This run uses the IHP SG13G2 PDK with a modified .lib file. The gates' delay, capacitance and power values were changed, so the results differ from those of the original IHP SG13G2. The other PDK files (.lef, .gds, wire RC) are unchanged.

===== config.mk =====
export PLATFORM = ihp-sg13g2
export DESIGN_NAME = comparator_unit
export DESIGN_NICKNAME = d
export VERILOG_FILES = /design/src/rtl/comparator_pkg.sv /design/src/rtl/comparator_core.sv /design/src/rtl/comparator_unit.sv
export SDC_FILE = /design/constraint.sdc
export NUM_CORES = 1
export LEC_CHECK = 0
export BUFFER_PORTS_ARGS = -buffer_cell sg13g2_buf_2
export CORE_UTILIZATION = 35
export CTS_CLUSTER_SIZE = 6
export DETAILED_ROUTE_END_ITERATION = 12
export GPL_ROUTABILITY_DRIVEN = 0
export LIB_FILES = /design/modified/sg13g2_stdcell_typ_1p20V_25C.lib
export PLACE_DENSITY = 0.64
export SLEW_MARGIN = 40
export SYNTH_ARGS = -nofsm -noshare
export SYNTH_HDL_FRONTEND = slang
export SYNTH_SLANG_ARGS = --single-unit

===== constraint.sdc =====
create_clock -name clk -period 1.08 [get_ports clk]
set_input_delay 0.108 -clock clk [delete_from_list [all_inputs] [get_ports clk]]
set_output_delay 0.108 -clock clk [all_outputs]
set_load 0.02 [all_outputs]

===== src/rtl/comparator_pkg.sv =====
// Shared opcode encodings for the compare stage and the decoder that drives op.
// Optional signed compare is enabled elsewhere via COMPARATOR_SIGNED_EN.
package comparator_pkg;

  localparam int unsigned OP_W = 3;

  localparam logic [OP_W-1:0] OP_EQ = 3'b000;
  localparam logic [OP_W-1:0] OP_GE = 3'b001;
  localparam logic [OP_W-1:0] OP_LE = 3'b010;
  localparam logic [OP_W-1:0] OP_GT = 3'b011;
  localparam logic [OP_W-1:0] OP_LT = 3'b100;
  localparam logic [OP_W-1:0] OP_NE = 3'b101;

  // Reserved opcodes (110/111) fall to the default and report false.
  function automatic logic op_select(
    input logic [OP_W-1:0] op,
    input logic            eq,
    input logic            lt,
    input logic            gt
  );
    logic res;
    res = 1'b0;
    case (op)
      OP_EQ:   res = eq;
      OP_GE:   res = eq | gt;
      OP_LE:   res = eq | lt;
      OP_GT:   res = gt;
      OP_LT:   res = lt;
      OP_NE:   res = ~eq;
      default: res = 1'b0;
    endcase
    return res;
  endfunction

endpackage


===== src/rtl/comparator_core.sv =====
// Combinational magnitude/equality compare of a and b under opcode op.
// COMPARATOR_SIGNED_EN adds signed_mode for two's-complement ordering.
module comparator_core
  import comparator_pkg::*;
#(
  parameter int unsigned WIDTH = 32
) (
  input  logic [WIDTH-1:0] a,
  input  logic [WIDTH-1:0] b,
  input  logic [OP_W-1:0]  op,
`ifdef COMPARATOR_SIGNED_EN
  input  logic             signed_mode,
`endif
  output logic             result
);

  logic [WIDTH-1:0] a_ord;
  logic [WIDTH-1:0] b_ord;
  logic             eq;
  logic             lt;
  logic             gt;

  // Inverting both sign bits maps two's-complement order onto unsigned order,
  // so one unsigned comparator serves both modes.
  always_comb begin
    a_ord = a;
    b_ord = b;
`ifdef COMPARATOR_SIGNED_EN
    if (signed_mode) begin
      a_ord[WIDTH-1] = ~a[WIDTH-1];
      b_ord[WIDTH-1] = ~b[WIDTH-1];
    end
`endif
  end

  always_comb begin
    eq     = (a == b);
    lt     = (a_ord < b_ord);
    gt     = (a_ord > b_ord);
    result = op_select(op, eq, lt, gt);
  end

endmodule


===== src/rtl/comparator_unit.sv =====
// Registered compare stage: compout is the comparator_core result one clock late.
// Define COMPARATOR_SIGNED_EN to add the signed_mode port.
module comparator_unit
  import comparator_pkg::*;
#(
  parameter int unsigned WIDTH = 32
) (
  input  logic             clk,
  input  logic             rst,
  input  logic [WIDTH-1:0] a,
  input  logic [WIDTH-1:0] b,
  input  logic [OP_W-1:0]  op,
`ifdef COMPARATOR_SIGNED_EN
  input  logic             signed_mode,
`endif
  output logic             compout
);

  logic core_result;
  logic compout_d;
  logic compout_q;

  comparator_core #(
    .WIDTH(WIDTH)
  ) u_core (
    .a          (a),
    .b          (b),
    .op         (op),
`ifdef COMPARATOR_SIGNED_EN
    .signed_mode(signed_mode),
`endif
    .result     (core_result)
  );

  always_comb begin
    compout_d = core_result;
    if (rst) begin
      compout_d = 1'b0;
    end
  end

  always_ff @(posedge clk) begin
    compout_q <= compout_d;
  end

  assign compout = compout_q;

endmodule


===== ihp-sg13g2_excerpts/config.mk =====
# Some lines of ihp-sg13g2/config.mk
# A value set with ?= is a default, which the design's own settings replace.
export DONT_USE_CELLS += \
sg13g2_lgcp_1 \
sg13g2_sighold \
sg13g2_slgcp_1 \
sg13g2_dfrbp_2
export IO_PLACER_V ?= Metal2
export IO_PLACER_H ?= Metal3
export MIN_ROUTING_LAYER    ?= Metal2
export MAX_ROUTING_LAYER    ?= Metal5

===== ihp-sg13g2_excerpts/tech.lef =====
# Some lines of ihp-sg13g2/lef/sg13g2_tech.lef
LAYER Metal1
  TYPE ROUTING ;
  DIRECTION HORIZONTAL ;
  PITCH 0.42 ;
  WIDTH 0.16 ;
END Metal1
LAYER Metal2
  TYPE ROUTING ;
  DIRECTION VERTICAL ;
  PITCH 0.48 ;
  WIDTH 0.20 ;
END Metal2
LAYER Metal3
  TYPE ROUTING ;
  DIRECTION HORIZONTAL ;
  PITCH 0.42 ;
  WIDTH 0.20 ;
END Metal3
LAYER Metal4
  TYPE ROUTING ;
  DIRECTION VERTICAL ;
  PITCH 0.48 ;
  WIDTH 0.20 ;
END Metal4
LAYER Metal5
  TYPE ROUTING ;
  DIRECTION HORIZONTAL ;
  PITCH 0.42 ;
  WIDTH 0.20 ;
END Metal5
# Some lines of ihp-sg13g2/lef/sg13g2_stdcell.lef
SITE CoreSite
  CLASS CORE ;
  SIZE 0.48 BY 3.78 ;
END CoreSite

===== ihp-sg13g2_excerpts/setRC.tcl =====
# Some lines of ihp-sg13g2/setRC.tcl
# kohm/um and pF/um, for estimates until the routed wires are extracted.
set_layer_rc -layer Metal2 -resistance 2.53519E-03 -capacitance 1.69121E-04
set_layer_rc -layer Metal3 -resistance 1.54329E-03 -capacitance 1.82832E-04
set_layer_rc -layer Metal4 -resistance 6.31424E-04 -capacitance 1.66454E-04
set_layer_rc -layer Metal5 -resistance 6.84051E-04 -capacitance 8.57431E-05
set_wire_rc -signal -resistance 2.07259E-03 -capacitance 1.73072E-04
set_wire_rc -clock -resistance 2.48603E-03 -capacitance 1.44812E-04

===== ihp-sg13g2_excerpts/modified/cells.lib =====
/* Modified .lib (not the original IHP SG13G2 values) */
/* Excerpt of the modified library that the flow read. Cells: for some kinds of gate, the type with
   the most instances after synthesis of the first run. Some cells of the worst setup path after
   synthesis of the first run are included. Delay tables are given for some arcs of that path, cut
   to the rows and columns near its slews and loads. Where several tables fit an arc's edges, the
   slowest sets its delay; tables that set no delay on this path are left out. Further tables are
   examples, with their first few index points only. Other cells, attributes and tables are omitted.
   */
/* /design/modified/sg13g2_stdcell_typ_1p20V_25C.lib (modified) */
library (sg13g2_stdcell_typ_1p20V_25C) {
  delay_model : table_lookup;
  capacitive_load_unit (1,pf);
  leakage_power_unit : "1pW";
  time_unit : "1ns";
  voltage_unit : "1V";
  nom_voltage : 1.2;
  power_lut_template (POWER_7x7ds1) {
    variable_1 : input_transition_time;
    variable_2 : total_output_net_capacitance;
  }
  lu_table_template (TIMING_DELAY_7x7ds1) {
    variable_1 : input_net_transition;
    variable_2 : total_output_net_capacitance;
  }
  cell (sg13g2_a21oi_1) {
    area : 9.072;
    cell_leakage_power : 95.0159;
    pin (Y) {
      direction : "output";
      function : "!((A1*A2)+B1)";
      max_capacitance : 0.3;
    }
    pin (A1) {
      direction : "input";
      capacitance : 0.00349615;
    }
    pin (A2) {
      direction : "input";
      capacitance : 0.00353741;
    }
    pin (B1) {
      direction : "input";
      capacitance : 0.00333882;
    }
  }
  cell (sg13g2_a221oi_1) {
    area : 14.5152;
    pin (Y) {
      direction : "output";
      function : "!((A1*A2)+(B1*B2)+C1)";
      max_capacitance : 0.3;
      timing () {
        related_pin : "B1";
        timing_sense : negative_unate;
        timing_type : combinational;
        when : "(A1 * !A2 * B2 * !C1)";
        cell_fall (TIMING_DELAY_7x7ds1) {
          index_1 ("0.0186, 0.0966");
          index_2 ("0.001, 0.0234");
          values ( \
            "0.0329031, 0.101191", \
            "0.0556093, 0.131664" \
          );
        }
      }
    }
    pin (A1) {
      direction : "input";
      capacitance : 0.0034412;
    }
    pin (A2) {
      direction : "input";
      capacitance : 0.00348287;
    }
    pin (B1) {
      direction : "input";
      capacitance : 0.00339245;
    }
    pin (B2) {
      direction : "input";
      capacitance : 0.00350388;
    }
    pin (C1) {
      direction : "input";
      capacitance : 0.00331284;
    }
  }
  cell (sg13g2_and2_1) {
    area : 9.072;
    cell_leakage_power : 116.969;
    pin (X) {
      direction : "output";
      function : "(A*B)";
      max_capacitance : 0.3;
      timing () {
        related_pin : "B";
        timing_sense : positive_unate;
        timing_type : combinational;
        cell_rise (TIMING_DELAY_7x7ds1) {
          index_1 ("0.0186, 0.0966");
          index_2 ("0.001, 0.0234");
          values ( \
            "0.0538569, 0.106177", \
            "0.0773543, 0.130275" \
          );
        }
      }
    }
    pin (A) {
      direction : "input";
      capacitance : 0.00236458;
    }
    pin (B) {
      direction : "input";
      capacitance : 0.00235859;
    }
  }
  cell (sg13g2_dfrbpq_1) {
    area : 48.9888;
    cell_leakage_power : 530.937;
    pin (Q) {
      direction : "output";
      function : "IQ";
      max_capacitance : 0.3;
      timing () {
        related_pin : "CLK";
        timing_sense : non_unate;
        timing_type : rising_edge;
        cell_rise (TIMING_DELAY_7x7ds1) {
          index_1 ("0.0186, 0.0966, 0.174");
          index_2 ("0.001, 0.0234");
          values ( \
            "0.139118, 0.197185", \
            "0.172556, 0.231135", \
            "0.195401, 0.253873" \
          );
        }
      }
    }
    pin (CLK) {
      direction : "input";
      capacitance : 0.00246502;
    }
    pin (D) {
      direction : "input";
      capacitance : 0.00126346;
    }
    pin (RESET_B) {
      direction : "input";
      capacitance : 0.00452713;
    }
    ff (IQ,IQN) {
      clear : "RESET_B'";
      clocked_on : "CLK";
      next_state : "D";
    }
  }
  cell (sg13g2_inv_1) {
    area : 5.4432;
    cell_leakage_power : 70.5636;
    pin (Y) {
      direction : "output";
      function : "!(A)";
      max_capacitance : 0.3;
      timing () {
        related_pin : "A";
        timing_sense : negative_unate;
        timing_type : combinational;
        cell_rise (TIMING_DELAY_7x7ds1) {
          index_1 ("0.0186, 0.0966, 0.174");
          index_2 ("0.001, 0.0234, 0.039");
          values ( \
            "0.0197421, 0.081501, 0.123012", \
            "0.0382401, 0.122284, 0.165448", \
            "0.0474809, 0.154589, 0.202788" \
          );
        }
      }
    }
    pin (A) {
      direction : "input";
      capacitance : 0.00275275;
    }
  }
  cell (sg13g2_nand2b_1) {
    area : 9.072;
    cell_leakage_power : 123.473;
    pin (Y) {
      direction : "output";
      function : "!(!A_N*B)";
      max_capacitance : 0.3;
      internal_power () {
        related_pin : "B";
        rise_power (POWER_7x7ds1) {
          index_1 ("0.0186, 0.0966");
          index_2 ("0.001, 0.0234, 0.039");
          values ( \
            "0.00156855, 0.00168611, 0.001666", \
            "0.00145748, 0.00158484, 0.00160339" \
          );
        }
      }
    }
    pin (A_N) {
      direction : "input";
      capacitance : 0.00190585;
    }
    pin (B) {
      direction : "input";
      capacitance : 0.00257156;
    }
  }
  cell (sg13g2_nand2b_2) {
    area : 14.5152;
    pin (Y) {
      direction : "output";
      function : "!(!A_N*B)";
      max_capacitance : 0.6;
      timing () {
        related_pin : "A_N";
        timing_sense : positive_unate;
        timing_type : combinational;
        cell_rise (TIMING_DELAY_7x7ds1) {
          index_1 ("0.0186, 0.0966, 0.174");
          index_2 ("0.001, 0.0468, 0.078");
          values ( \
            "0.0665424, 0.133505, 0.176174", \
            "0.105168, 0.172747, 0.215436", \
            "0.131263, 0.199951, 0.242477" \
          );
        }
      }
    }
    pin (A_N) {
      direction : "input";
      capacitance : 0.00186973;
    }
    pin (B) {
      direction : "input";
      capacitance : 0.00477331;
    }
  }
  cell (sg13g2_nand3_1) {
    area : 9.072;
    pin (Y) {
      direction : "output";
      function : "!(A*B*C)";
      max_capacitance : 0.3;
      timing () {
        related_pin : "B";
        timing_sense : negative_unate;
        timing_type : combinational;
        cell_fall (TIMING_DELAY_7x7ds1) {
          index_1 ("0.0186, 0.0966");
          index_2 ("0.001, 0.0234, 0.039");
          values ( \
            "0.0522485, 0.18487, 0.276011", \
            "0.0777149, 0.218604, 0.310204" \
          );
        }
      }
    }
    pin (A) {
      direction : "input";
      capacitance : 0.0024478;
    }
    pin (B) {
      direction : "input";
      capacitance : 0.00255807;
    }
    pin (C) {
      direction : "input";
      capacitance : 0.00253229;
    }
  }
  cell (sg13g2_nor2_2) {
    area : 10.8864;
    pin (Y) {
      direction : "output";
      function : "!(A+B)";
      max_capacitance : 0.3;
      timing () {
        related_pin : "B";
        timing_sense : negative_unate;
        timing_type : combinational;
        cell_rise (TIMING_DELAY_7x7ds1) {
          index_1 ("0.0966, 0.174, 0.3294");
          index_2 ("0.001, 0.0234");
          values ( \
            "0.0505532, 0.130577", \
            "0.0609031, 0.158381", \
            "0.0752566, 0.200897" \
          );
        }
      }
    }
    pin (A) {
      direction : "input";
      capacitance : 0.00690595;
    }
    pin (B) {
      direction : "input";
      capacitance : 0.00666914;
    }
  }
  cell (sg13g2_nor2b_1) {
    area : 9.072;
    cell_leakage_power : 140.679;
    pin (Y) {
      direction : "output";
      function : "!(A+!B_N)";
      max_capacitance : 0.3;
      internal_power () {
        related_pin : "B_N";
        rise_power (POWER_7x7ds1) {
          index_1 ("0.0186, 0.0966, 0.174");
          index_2 ("0.001, 0.0234, 0.039");
          values ( \
            "0.00327438, 0.0033999, 0.00339094", \
            "0.00319961, 0.00336028, 0.00343058", \
            "0.00317459, 0.00332216, 0.00332728" \
          );
        }
      }
    }
    pin (A) {
      direction : "input";
      capacitance : 0.00347894;
    }
    pin (B_N) {
      direction : "input";
      capacitance : 0.00269646;
    }
  }
  cell (sg13g2_o21ai_1) {
    area : 9.072;
    cell_leakage_power : 100.046;
    pin (Y) {
      direction : "output";
      function : "!((A1+A2)*B1)";
      max_capacitance : 0.3;
      timing () {
        related_pin : "A1";
        timing_sense : negative_unate;
        timing_type : combinational;
        cell_rise (TIMING_DELAY_7x7ds1) {
          index_1 ("0.0186, 0.0966");
          index_2 ("0.001, 0.0234");
          values ( \
            "0.0661731, 0.221391", \
            "0.0943948, 0.253472" \
          );
        }
      }
    }
    pin (A1) {
      direction : "input";
      capacitance : 0.00350641;
    }
    pin (A2) {
      direction : "input";
      capacitance : 0.00347422;
    }
    pin (B1) {
      direction : "input";
      capacitance : 0.00333802;
    }
  }
  cell (sg13g2_or4_1) {
    area : 14.5152;
    cell_leakage_power : 156.377;
    pin (X) {
      direction : "output";
      function : "(A+B+C+D)";
      max_capacitance : 0.3;
      timing () {
        related_pin : "A";
        timing_sense : positive_unate;
        timing_type : combinational;
        cell_rise (TIMING_DELAY_7x7ds1) {
          index_1 ("0.0186, 0.0966");
          index_2 ("0.001, 0.0234, 0.039");
          values ( \
            "0.044583, 0.0905461, 0.119708", \
            "0.0730158, 0.118878, 0.14805" \
          );
        }
      }
    }
    pin (A) {
      direction : "input";
      capacitance : 0.00248434;
    }
    pin (B) {
      direction : "input";
      capacitance : 0.00239726;
    }
    pin (C) {
      direction : "input";
      capacitance : 0.00236581;
    }
    pin (D) {
      direction : "input";
      capacitance : 0.002287;
    }
  }
  cell (sg13g2_tiehi) {
    area : 7.2576;
    cell_leakage_power : 79.5506;
    pin (L_HI) {
      direction : "output";
      function : "1";
    }
  }
  cell (sg13g2_xor2_1) {
    area : 14.5152;
    cell_leakage_power : 286.466;
    pin (X) {
      direction : "output";
      function : "(A^B)";
      max_capacitance : 0.3;
      timing () {
        related_pin : "A";
        timing_sense : non_unate;
        timing_type : combinational;
        cell_rise (TIMING_DELAY_7x7ds1) {
          index_1 ("0.0186, 0.0966");
          index_2 ("0.001, 0.0234");
          values ( \
            "0.0369975, 0.12012", \
            "0.0550239, 0.140973" \
          );
        }
      }
      internal_power () {
        related_pin : "B";
        rise_power (POWER_7x7ds1) {
          index_1 ("0.0186, 0.0966, 0.174");
          index_2 ("0.001, 0.0234");
          values ( \
            "0.00630832, 0.00593661", \
            "0.00568967, 0.00564039", \
            "0.00555149, 0.0055703" \
          );
        }
      }
    }
    pin (A) {
      direction : "input";
      capacitance : 0.00591763;
    }
    pin (B) {
      direction : "input";
      capacitance : 0.00528968;
    }
  }
}

The following results are with the modified .lib, not the original.
# After elaboration in Yosys (flattened, before gate mapping)

Index checks and enable logic that the tools add are counted.

Flip-flop bits (word level): 1
Word-level logic and storage cells: 14
Input port bits: 69

Reduce and logical (&&, ||, !) cells: 1
Muxes and demuxes: 1
Equal/unequal tests: 6
Bitwise gates (word level): 3
Order comparisons: 2

Operator list:

| cell                                                                   | count |
|---|---|
| 32-bit equality test                                                   | 1 |
| 32-bit > comparator                                                    | 1 |
| 32-bit less-than comparator                                            | 1 |
| 3-bit by 2-bit equality test with 1-bit output (second input constant) | 2 |
| 3-bit equality test (second input constant)                            | 2 |
| 1-bit case mux with 6 select lines                                     | 1 |
| 3-bit by 1-bit equality test with 1-bit output (second input constant) | 1 |
| 3-bit zero test                                                        | 1 |
| 1-bit OR                                                               | 2 |
| 1-bit NOT                                                              | 1 |

# Logic depth before layout (Yosys ltp)

Gate-level depths: netlist of the first run.

Depth in word-level cells: 3
Gate-level depth with buffers: 8
Depth with buffers taken out: 8

# Cells and area by module

A second synthesis of the first run with hierarchy kept.

Cells, all modules: 148
Area, all modules: 1554.8 um^2

By module, submodules not included:

| module          | cells each | area an instance (um^2) | instances | sequential area each (um^2) |
|---|---|---|---|---|
| comparator_core | 145        | 1485.9                  | 1         | 0.0 |
| comparator_unit | 3          | 68.9                    | 1         | 49.0 |

# Worst setup path after synthesis of the first run

OpenSTA, ideal clock, no wires.

Path type: input-to-reg
Start: input b[7]
End: register compout_q (netlist: compout)
Data arrival time: 0.821 ns
Library setup time: 0.112 ns
Path slack: 0.146 ns
Required time: 0.968 ns
Cell stages on the path: 8
Path buffers: 0
Cell sequence: nand2b_2 nand3_1 nor4_1 nand4_1 nor2_2 and2_1 a21o_1 a221oi_1

Word-level cells in the longest chain between the ends: 3
Elaborated cells on any way between the ends: 7
Those cells by class: order compare (2); eq/ne (1); mux (1); bitwise (3)

Ends and longest elaborated chain:

| item                                                      | RTL line              | RTL |
|---|---|---|
| start, declared                                           | comparator_unit.sv:11 | `input logic [WIDTH-1:0] b,` |
| 32-bit less-than comparator, or another cell as far along | comparator_core.sv:38 | `lt = (a_ord < b_ord);` |
| 1-bit OR, or another cell as far along                    | comparator_pkg.sv:26  | `OP_LE: res = eq \| lt;` |
| 1-bit case mux with 6 select lines (*)                    | comparator_pkg.sv:23  | `case (op)` |
| end signal, assigned                                      | comparator_unit.sv:43 | `compout_q <= compout_d;` |
| end, declared                                             | comparator_unit.sv:21 | `logic compout_q;` |

Every way passes the cells marked *; elsewhere a longest branch is shown, timed or not.
A chain may end at the register's enable or synchronous reset.

# Worst setup path in the final report of the first run

Start: input b[14]
End: register compout_q (netlist: compout)

The elaborated chain is that of the path after synthesis.

# The excerpt's cells in the synthesized netlist of the first run

Cells by type:

| cell type                     | count | total area (um^2) |
|---|---|---|
| nand2b_1                      | 17    | 154.2 |
| nor2b_1                       | 17    | 154.2 |
| xor2_1                        | 15    | 217.7 |
| inv_1                         | 13    | 70.8 |
| o21ai_1                       | 11    | 99.8 |
| a21oi_1                       | 9     | 81.6 |
| a221oi_1                      | 6     | 87.1 |
| nand3_1                       | 4     | 36.3 |
| dfrbpq_1                      | 1     | 49.0 |
| nand2b_2                      | 1     | 14.5 |
| or4_1                         | 1     | 14.5 |
| nor2_2                        | 1     | 10.9 |
| and2_1                        | 1     | 9.1 |
| tiehi                         | 1     | 7.3 |
| types not in the excerpt (14) | 53    | 571.5 |
| total                         | 151   | 1578.5 |

# Worst setup path after synthesis of the first run, arc by arc

OpenSTA, ideal clock, no wires.

Path type: input-to-reg
Input arrival: 0.1080 ns

Arc by arc:

| cell type | pins     | edge in and out | input transition (ns) | fanout | load (pF) | cell delay (ns) |
|---|---|---|---|---|---|---|
| nand2b_2  | A_N to Y | rise to rise    | 0.0000                | 2      | 0.0093    | 0.0695 |
| nand3_1   | B to Y   | rise to fall    | 0.0356                | 3      | 0.0109    | 0.1170 |
| nor4_1    | A to Y   | fall to rise    | 0.1108                | 1      | 0.0025    | 0.1586 |
| nand4_1   | A to Y   | rise to fall    | 0.1053                | 1      | 0.0065    | 0.1288 |
| nor2_2    | B to Y   | fall to rise    | 0.1161                | 3      | 0.0096    | 0.0857 |
| and2_1    | B to X   | rise to rise    | 0.0718                | 1      | 0.0031    | 0.0749 |
| a21o_1    | B1 to X  | rise to rise    | 0.0214                | 1      | 0.0034    | 0.0440 |
| a221oi_1  | B1 to Y  | rise to fall    | 0.0224                | 1      | 0.0013    | 0.0348 |

Data arrival time: 0.8213 ns
Required time: 0.9677 ns
Path slack: 0.1464 ns

The following results are with the modified .lib, not the original.
==> key figures, run 1 <==
STA
  – Final setup vio count: 0
  – Max Clock Freq: 934 MHz
  – Max-fanout violation count: 0
  – Slew Limit Fails: 0
  – Worst rel slew slack: 0.936
  – Slew @ Worst Pin: 161 ps
  – Fin crit share: 0.991
  – RSZ-0062 raised after global routing: yes
  – Final period demand of the worst path: 1070 ps
  – Final Hold Fails: 0

Yosys
  – #FFs+latches synth: 1
  – Largest area contributor in the netlist: xor2_1
  – Synthesized Nets: 220
  – Sequential area share after synthesis: 0.0310
  – Fraction of synthesized cell area in xor and xnor cells: 0.221
  – Simple-gate share of the synthesized area: 0.497
  – Dominant cells by area after synthesis: xor2_1 (14%), nand2b_1 (9.8%), nor2b_1 (9.8%)
  – Largest family of logic cells by synthesized area: simple AND/OR/NAND/NOR gates
  – Distinct cell type count after synthesis: 28
  – Avg Cell Area, Syn: 10.5 um2
  – Synth warn: 1
  – Synth top area share: 0.138
  – Multiplexer area fraction after synthesis: 0
  – Synth Flop Type: dfrbpq_1
  – Post-Syn Area: around 1600 um2
  – Post-Synthesis Cells: 151
  – Area fraction in compound gates after synthesis: 0.202

Finish
  – FF/Latch Area: 49.0 um2
  – Fillers: 268
  – Most frequent cells in the layout: buf_2 (68), nor2b_1 (17), nand2b_1 (16), xor2_1 (15), inv_1 (13)
  – Nets: 303
  – # diodes: 0
  – Max reg flops: 1
  – Share of cells above drive strength 1: 0.336
  – Most common cell after layout, fill and taps aside: buf_2
  – Synth-to-Final Area Change: 48.9%
  – Design area: around 2300 um2
  – Area of the multi-input gates: 1470 um2
  – Non-filler cells, final: 232

Routing
  – Initial DRC Count: 48
  – DR pass1 iterations: 4
  – DRC: 0
  – Avg WL per Cell: 20.8 um
  – Vias per inst: 5.34
  – Final WL: 4.83 mm
  – Routed Antenna Nets: 0
  – DR vias: 1240

Floorplanning
  – Io pins: 70
  – Die area: 10400 um2
  – Tapcells: 0
  – Initial core utilization: 0.368
  – Die Ht: 102 um
  – Row count: 17
  – Die Width: 102 um
  – Core ar.: 4290 um2

Global routing
  – Number of global-route vias before repair: around 1300
  – Largest net degree at the start of global routing: 5
  – GRT Util Overall: 0.0624
  – Global-route wire length before repair: 7.63 mm
  – Initial antenna violation count: 0
  – Grt ovf: 0

Worst hold path
  – Hold Path Cell Cnt: 2
  – Worst Hold Endpoint: compout$_SDFF_PP0_
  – Hold Startpoint: op[0]
  – Worst hold-check path type: in2reg

Outcome
  – Outcome: finished clean

Critical path
  – CP endpoint kind: flop
  – Cell mode on critical path: a221oi_1
  – WP data required: between 900 and 1000 ps
  – Critical path's largest stage delay: approximately 140 ps
  – WP data arrival: around 950 ps
  – Worst-path cell chain: buf_16, nand2b_2, a21oi_2, nor4_2, a221oi_1, or4_1, a221oi_1, buf_1, o21ai_1, a221oi_1
  – Kind of critical path: in2reg
  – Type of element launching the critical path: input pin
  – Worst-path maximum fanout: 2
  – Slowest cell on crit path: nor4_2

Placed design
  – Number of port buffers: 69
  – Detailed placement HPWL: about 4.4 mm
  – Placed insts: 226
  – Area post-placement: 2250 um2

Clocking
  – Worst-path clk slew: 0 ps
  – CTS Hold Bufs: 0

Power and ir drop
  – Comb pwr: 0.000281 W
  – Sequential power share: 0.137
  – Int Pwr: 0.000180 W
  – PD cells: 138 nW/um2
  – Seq pwr: 0.0000446 W
  – Switch Pwr: 0.000146 W
  – Comb pwr share: 0.862
  – Largest Pwr Group: combinational cells
  – Switching share of power: 0.448
  – Peak VDD IR: 1790 uV
  – LEAKAGE: 176 nW

Flow run
  – Maxcap violations: 0
-- critical path, delay by kind of cell --
family | cells | cell delay (ps)
AO/OA/AOI/OAI | 5 | 400
AND/OR/NAND/NOR | 3 | 360
buffers and inverters | 2 | 90
-- final cells by class --
class,instances,area share
inverters,13,0.0301
multi-input cells,136,0.627
flip-flops and latches,1,0.0208
tie cells,1,0.00309
repair buffers,81,0.319
-- metal layers --
| layer | track usage | wire length, um | vias to the layer above |
|---|---|---|---|
| Metal5 | 0 | 0 | - |
| Metal4 | 0 | 78 | 0 |
| Metal3 | 0.0959 | 2160 | 23 |
| Metal2 | 0.163 | 2600 | 532 |
| Metal1 | - | - | 685 |
-- Yosys cell counts, types with 2 or more instances --
cell	n
a21o_1	2
a21oi_1	9
a221oi_1	6
inv_1	13
nand2_1	7
nand2b_1	17
nand3_1	4
nand3b_1	3
nand4_1	6
nor2_1	10
nor2b_1	17
nor3_1	5
nor4_1	5
o21ai_1	11
xnor2_1	9
xor2_1	15
-- power by group through the flow --
stage          combinational, W  clock (W)  sequential [W]
3_5_place_dp           0.000265          0       0.0000446
5_1_grt                0.000311          0       0.0000447
3_3_place_gp           0.000252          0       0.0000446
4_1_cts                0.000271          0       0.0000446
2_1_floorplan          0.000132          0       0.0000467
-- per-stage QoR --
stage	setup TNS (ps)	hold WS (ps)	util	total power [W]	worst slack, ps
6_report	0	218	0.548	0.000325	9.26
5_1_grt	-73.1	228	0.548	0.000356	-73.1
4_1_cts	0	220	0.532	0.000316	1.34
3_5_place_dp	-19.5	220	0.524	0.000309	-19.5
3_3_place_gp	0	212	0.524	0.000297	29.2
2_1_floorplan	0	171	-	0.000179	146
-- logic make-up after synthesis --
family / count (synthesis)
and+or+nand+nor: 82
AOI/OAI and AO/OA: 30
xor gates and xnor gates: 24
buffers and inverters: 13
DFF: 1
other: 1
-- timing repair --
| action | CTS | global route |
|---|---|---|
| setup buffers | 2 | 4 |
| endpoints found under the setup margin | 1 | 1 |
| pin swaps | 5 | 10 |
| gates resized for setup | 2 | 3 |
-- how the worst max path moves through the flow --
stage / from / end / slack [ps]
final: b[14] / compout$_SDFF_PP0_ / 9
after global routing: b[14] / compout$_SDFF_PP0_ / -70
after CTS: a[26] / compout$_SDFF_PP0_ / 1
after detailed placement: b[23] / compout$_SDFF_PP0_ / -20
after global placement: a[26] / compout$_SDFF_PP0_ / 30
after floorplan: b[7] / compout$_SDFF_PP0_ / 150
Note: power is estimated with default switching activity, not from simulation.
==> inputs of run 2 (changes only) <==
--- a/config.mk
+++ b/config.mk
@@ -5,11 +5,12 @@
 export SDC_FILE = /design/constraint.sdc
 export NUM_CORES = 1
 export LEC_CHECK = 0
-export BUFFER_PORTS_ARGS = -buffer_cell sg13g2_buf_2
+export BUFFER_PORTS_ARGS = -buffer_cell sg13g2_buf_1
 export CORE_UTILIZATION = 35
 export CTS_CLUSTER_SIZE = 6
 export DETAILED_ROUTE_END_ITERATION = 12
 export GPL_ROUTABILITY_DRIVEN = 0
+export HOLD_SLACK_MARGIN = 0.02
 export LIB_FILES = /design/modified/sg13g2_stdcell_typ_1p20V_25C.lib
 export PLACE_DENSITY = 0.64
 export SLEW_MARGIN = 40
The following results are with the modified .lib, not the original.
==> run 2 against run 1 <==
Net effect:
- hold slack improved by 3.4 ps
- fmax increased by 2.3%
- combinational power shrank 4%
- first-iteration DRC count is 10% lower
- via count shrank 3.1%
- sequential power is essentially flat
- cell count fell by 0.86%
- power is 2.8% lower
- critical path type unchanged
- largest cell class unchanged
- highest routed layer unchanged
==> key figures, run 2 (synthesis gave the netlist of run 1 again) <==
Routing
  – Avg WL per Cell: ~19 um
  – DR vias: roughly 1200
  – Vias per inst: 5.23
  – Metal2 WL: 2.22 mm
  – Metal3 routed WL: between 2 and 2.5 mm
  – DRC: 0
  – Initial DRC Count: 43
  – Routed Antenna Nets: 0
  – Routed wl Metal4: about 30 um
  – Final WL: 4.39 mm
  – DR top layer: Metal4
  – DR pass1 iterations: 4

Global routing
  – GRT Util Overall: 0.0528
  – Grt ovf: 0
  – Largest net degree at the start of global routing: 5
  – Number of global-route vias before repair: about 1200
  – Global-route wire length before repair: 6.66 mm
  – Initial antenna violation count: 0

Power and ir drop
  – Peak VDD IR: roughly 800 uV
  – Largest Pwr Group: combinational cells
  – Seq pwr: 0.0000445 W
  – Comb pwr: 0.000271 W
  – Switch Pwr: between 0.0001 and 0.00015 W
  – Switching share of power: 0.470
  – Int Pwr: 0.000167 W
  – Sequential power share: 0.141
  – LEAKAGE: 169 nW
  – PD cells: between 100 and 150 nW/um2
  – Comb pwr share: 0.859

Worst hold path
  – Hold Startpoint: op[0]
  – Hold Path Cell Cnt: 2
  – Worst Hold Endpoint: compout$_SDFF_PP0_
  – Worst hold-check path type: in2reg

Clocking
  – Worst-path clk slew: 0 ps
  – CTS Hold Bufs: 0

Floorplanning
  – Die Ht: 102 um
  – Initial core utilization: 0.368
  – Io pins: 70
  – Tapcells: 0
  – Die area: ~10000 um2
  – Die Width: 102 um
  – Core ar.: 4290 um2
  – Row count: 17

Finish
  – FF/Latch Area: 49.0 um2
  – Nets: about 300
  – Most frequent cells in the layout: buf_1 (70), xor2_1 (15), nor2b_1 (14), nand2b_1 (14), inv_1 (13)
  – Max reg flops: 1
  – Fillers: roughly 290
  – # diodes: 0
  – Share of cells above drive strength 1: 0.126
  – Design area: 2310 um2
  – Most common cell after layout, fill and taps aside: buf_1
  – Synth-to-Final Area Change: 46.1%
  – Area of the multi-input gates: 1550 um2

Critical path
  – Slowest cell on crit path: nand4_1
  – Type of element launching the critical path: input pin
  – WP data required: 960 ps
  – WP depth: 11
  – WP data arrival: 930 ps
  – Critical path's largest stage delay: about 130 ps
  – CP top delay family: simple AND/OR/NAND/NOR gates
  – Worst-path maximum fanout: 2
  – Worst-path cell chain: buf_2, nor2b_2, nor4_2, nand4_1, buf_1, or3_1, a21oi_2, a221oi_1, buf_1, a21o_1, a221oi_1
  – CP endpoint kind: flop
  – Crit path buf inv count: 3
  – Kind of critical path: in2reg

STA
  – Final period demand of the worst path: roughly 1000 ps
  – Slew @ Worst Pin: around 150 ps
  – Max-fanout violation count: 0
  – Worst rel slew slack: 0.940
  – Slew Limit Fails: 0
  – Fin crit share: 0.969
  – Final setup vio count: 0
  – Final Hold Fails: 0
  – Final WS setup: 33.6 ps
  – Max Clock Freq: 956 MHz
  – Hold_ws: 221 ps

Placed design
  – Detailed placement HPWL: 3.84 mm
  – Number of port buffers: 69
  – Area post-placement: 2120 um2
  – Pre-CTS setup slack: 14.2 ps

Flow run
  – Maxcap violations: 0

Outcome
  – Outcome: finished clean
## run 2: power groups by stage
stage | Combinational (W) | Clock [W] | Sequential [W]
after global routing | 0.000303 | 0 | 0.0000446
after detailed placement | 0.000239 | 0 | 0.0000446
after CTS | 0.000240 | 0 | 0.0000446
after floorplan | 0.000132 | 0 | 0.0000467
after global placement | 0.000238 | 0 | 0.0000446
## run 2: final cells by class
class / instances / area share
inverters: 13 / 0.0307
multi-input cells: 136 / 0.670
tie cells: 1 / 0.00315
flip-flops and latches: 1 / 0.0212
repair buffers: 79 / 0.275
## run 2: metal layers
layer | GRT usage | up-vias
Metal4 | 0 | 0
Metal3 | 0.0963 | 11
Metal1 | - | 682
Metal2 | 0.117 | 509
Metal5 | 0 | -
## run 2: repair_timing
action,CTS,global route
resized for setup,0,25
setup buffers,0,4
endpoints found under the setup margin,0,1
endpoints found under the hold margin,0,0
## run 2: worst max path at each step
| stage | from | to | slack [ps] |
|---|---|---|---|
| 5_1_grt | b[7] | compout$_SDFF_PP0_ | -10 |
| 6_report | b[7] | compout$_SDFF_PP0_ | 30 |
| 3_3_place_gp | b[11] | compout$_SDFF_PP0_ | 9 |
| 4_1_cts | b[14] | compout$_SDFF_PP0_ | 10 |
| 3_5_place_dp | b[14] | compout$_SDFF_PP0_ | 10 |
| 2_1_floorplan | b[7] | compout$_SDFF_PP0_ | 150 |
## run 2: through the flow
stage	total power, W	instances	util	TNS, ps
after floorplan	0.000179	151	-	0
after global routing	0.000347	230	0.538	-10.8
after global placement	0.000282	226	0.495	0
after CTS	0.000285	226	0.495	0
after detailed placement	0.000283	226	0.495	0
final	0.000316	230	0.538	0
==> inputs of run 3 (changes only) <==
--- a/config.mk
+++ b/config.mk
@@ -6,13 +6,16 @@
 export NUM_CORES = 1
 export LEC_CHECK = 0
 export BUFFER_PORTS_ARGS = -buffer_cell sg13g2_buf_1
-export CORE_UTILIZATION = 35
+export CELL_PAD_IN_SITES_DETAIL_PLACEMENT = 1
+export CELL_PAD_IN_SITES_GLOBAL_PLACEMENT = 1
+export CORE_ASPECT_RATIO = 1.25
+export CORE_UTILIZATION = 30
 export CTS_CLUSTER_SIZE = 6
 export DETAILED_ROUTE_END_ITERATION = 12
 export GPL_ROUTABILITY_DRIVEN = 0
 export HOLD_SLACK_MARGIN = 0.02
 export LIB_FILES = /design/modified/sg13g2_stdcell_typ_1p20V_25C.lib
-export PLACE_DENSITY = 0.64
+export PLACE_DENSITY = 0.8
 export SLEW_MARGIN = 40
 export SYNTH_ARGS = -nofsm -noshare
 export SYNTH_HDL_FRONTEND = slang
The following results are with the modified .lib, not the original.
==> run 3 against run 2 <==
Net effect:
- hold slack improved by 0.55 ps
- sequential share of layout area fell by 0.12 points
- die area is 11% higher
- highest routed layer unchanged
- critical endpoint unchanged
- flip-flop and latch count unchanged
- largest cell class unchanged
- largest power group unchanged
==> key figures, run 3 (synthesis gave the netlist of run 1 again) <==
STA
  – Final period demand of the worst path: around 1000 ps
  – Final Hold Fails: 0
  – Final setup vio count: 0
  – Max Clock Freq: approximately 950 MHz
  – Hold_ws: 222 ps
  – Fin crit share: 0.970
  – Slew @ Worst Pin: 141 ps
  – Worst rel slew slack: 0.944
  – Max-fanout violation count: 0
  – RSZ-0062 raised after global routing: yes
  – Slew Limit Fails: 0

Floorplanning
  – Tapcells: 0
  – Initial core utilization: 0.309
  – Die area: 11600 um2
  – Die Ht: 116 um
  – Io pins: 70
  – Die Width: 99.9 um
  – Core ar.: slightly above 5000 um2
  – Row count: 21

Routing
  – Routed Antenna Nets: 0
  – DR vias: 1213
  – DR pass1 iterations: 4
  – DRC: 0
  – Vias per inst: 5.10
  – Final WL: 5.24 mm
  – Initial DRC Count: 58
  – Avg WL per Cell: approximately 22 um

Power and ir drop
  – Sequential power share: 0.133
  – Comb pwr share: 0.867
  – Switching share of power: 0.464
  – Int Pwr: 0.000180 W
  – LEAKAGE: 197 nW
  – Switch Pwr: about 0.00016 W
  – Comb pwr: 0.000291 W
  – Seq pwr: 0.0000446 W
  – Largest Pwr Group: combinational cells
  – PD cells: about 140 nW/um2
  – Tot Pwr: between 0.0003 and 0.0004 W
  – Peak VDD IR: 581 uV

Critical path
  – CP top delay family: simple AND/OR/NAND/NOR gates
  – CP endpoint kind: flop
  – Type of element launching the critical path: input pin
  – Slowest cell on crit path: nor4_2
  – WP data arrival: between 900 and 1000 ps
  – Critical path's largest stage delay: 150 ps
  – WP data required: about 960 ps
  – Kind of critical path: in2reg
  – Crit path buf inv count: 3
  – Worst-path cell chain: buf_16, xor2_1, nor4_2, nand4_1, buf_1, or3_1, a21oi_2, a221oi_1, buf_1, a21o_1, a221oi_1
  – Worst-path maximum fanout: 2

Placed design
  – Detailed placement HPWL: 4.42 mm
  – Number of port buffers: between 60 and 70

Clocking
  – Worst-path clk slew: 0 ps

Finish
  – Fillers: 437
  – Max reg flops: 1
  – Most common cell after layout, fill and taps aside: buf_1
  – Most frequent cells in the layout: buf_1 (75), nor2b_1 (16), xor2_1 (15), nand2b_1 (14), inv_1 (13)
  – FF/Latch Area: just under 50 um2
  – Area of the multi-input gates: 1530 um2
  – Final Core Density: 0.478
  – Share of cells above drive strength 1: 0.126
  – Nets: 309
  – # diodes: 0
  – Synth-to-Final Area Change: 54.7%

Global routing
  – Global-route wire length before repair: 7.50 mm
  – Largest net degree at the start of global routing: 5
  – GRT Util Overall: 0.0544
  – Grt ovf: 0
  – Number of global-route vias before repair: 1282
  – Initial antenna violation count: 0

Worst hold path
  – Worst hold-check path type: in2reg

Outcome
  – Outcome: finished clean

Flow run
  – Maxcap violations: 0
run 3: changes by cell type in the layout (fill, tap and decap cells not counted):
cell     before  now
buf_1        70   75
buf_16        0    2
buf_8         3    4
nand2_1       7    6
nand2_2       0    1
nor2b_1      14   16
nor2b_2       4    2
nor4_1        1    2
nor4_2        5    4
run 3: power by group through the flow:
stage                     clock network, W  registers, W  logic (W)
after detailed placement                 0     0.0000447   0.000247
after CTS                                0     0.0000447   0.000249
after global routing                     0     0.0000448   0.000325
after floorplan                          0     0.0000467   0.000132
after global placement                   0     0.0000446   0.000241
run 3: path summary, 6_finish.rpt:
check,from,endpoint,slack (ps),depth (start not counted)
setup / recovery,b[29],compout$_SDFF_PP0_,30,11
hold / removal,op[0],compout$_SDFF_PP0_,220,2
run 3: per-stage QoR:
stage                     setup slack [ps]  std cells  cell area, um2  TNS, ps
after floorplan                        146        151            1580        0
after global placement                13.7        229            2150        0
after detailed placement             0.114        229            2150        0
after CTS                             3.13        229            2160        0
after global routing                 -53.2        238            2440    -53.2
final                                 32.7        238            2440        0
run 3: final cells by class:
| type | count | area share |
|---|---|---|
| multi-input cells | 136 | 0.627 |
| inverters | 13 | 0.0290 |
| flip-flops and latches | 1 | 0.0201 |
| repair buffers | 87 | 0.321 |
| tie cells | 1 | 0.00297 |
run 3: repair_timing:
action,in CTS,in global routing
resized for setup,1,29
setup endpoints to repair,1,1
hold buffers,0,0
setup buffers,0,9
pin swaps,0,24
run 3: per-layer routing:
| layer | vias to the layer above | global-route usage | routed length, um | part of all wire |
|---|---|---|---|---|
| Metal4 | 0 | 0 | 2 | 0.00038 |
| Metal3 | 2 | 0.0816 | 2000 | 0.38 |
| Metal1 | 699 | - | - | - |
| Metal2 | 512 | 0.141 | 3240 | 0.62 |
| Metal5 | - | 0 | 0 | 0 |
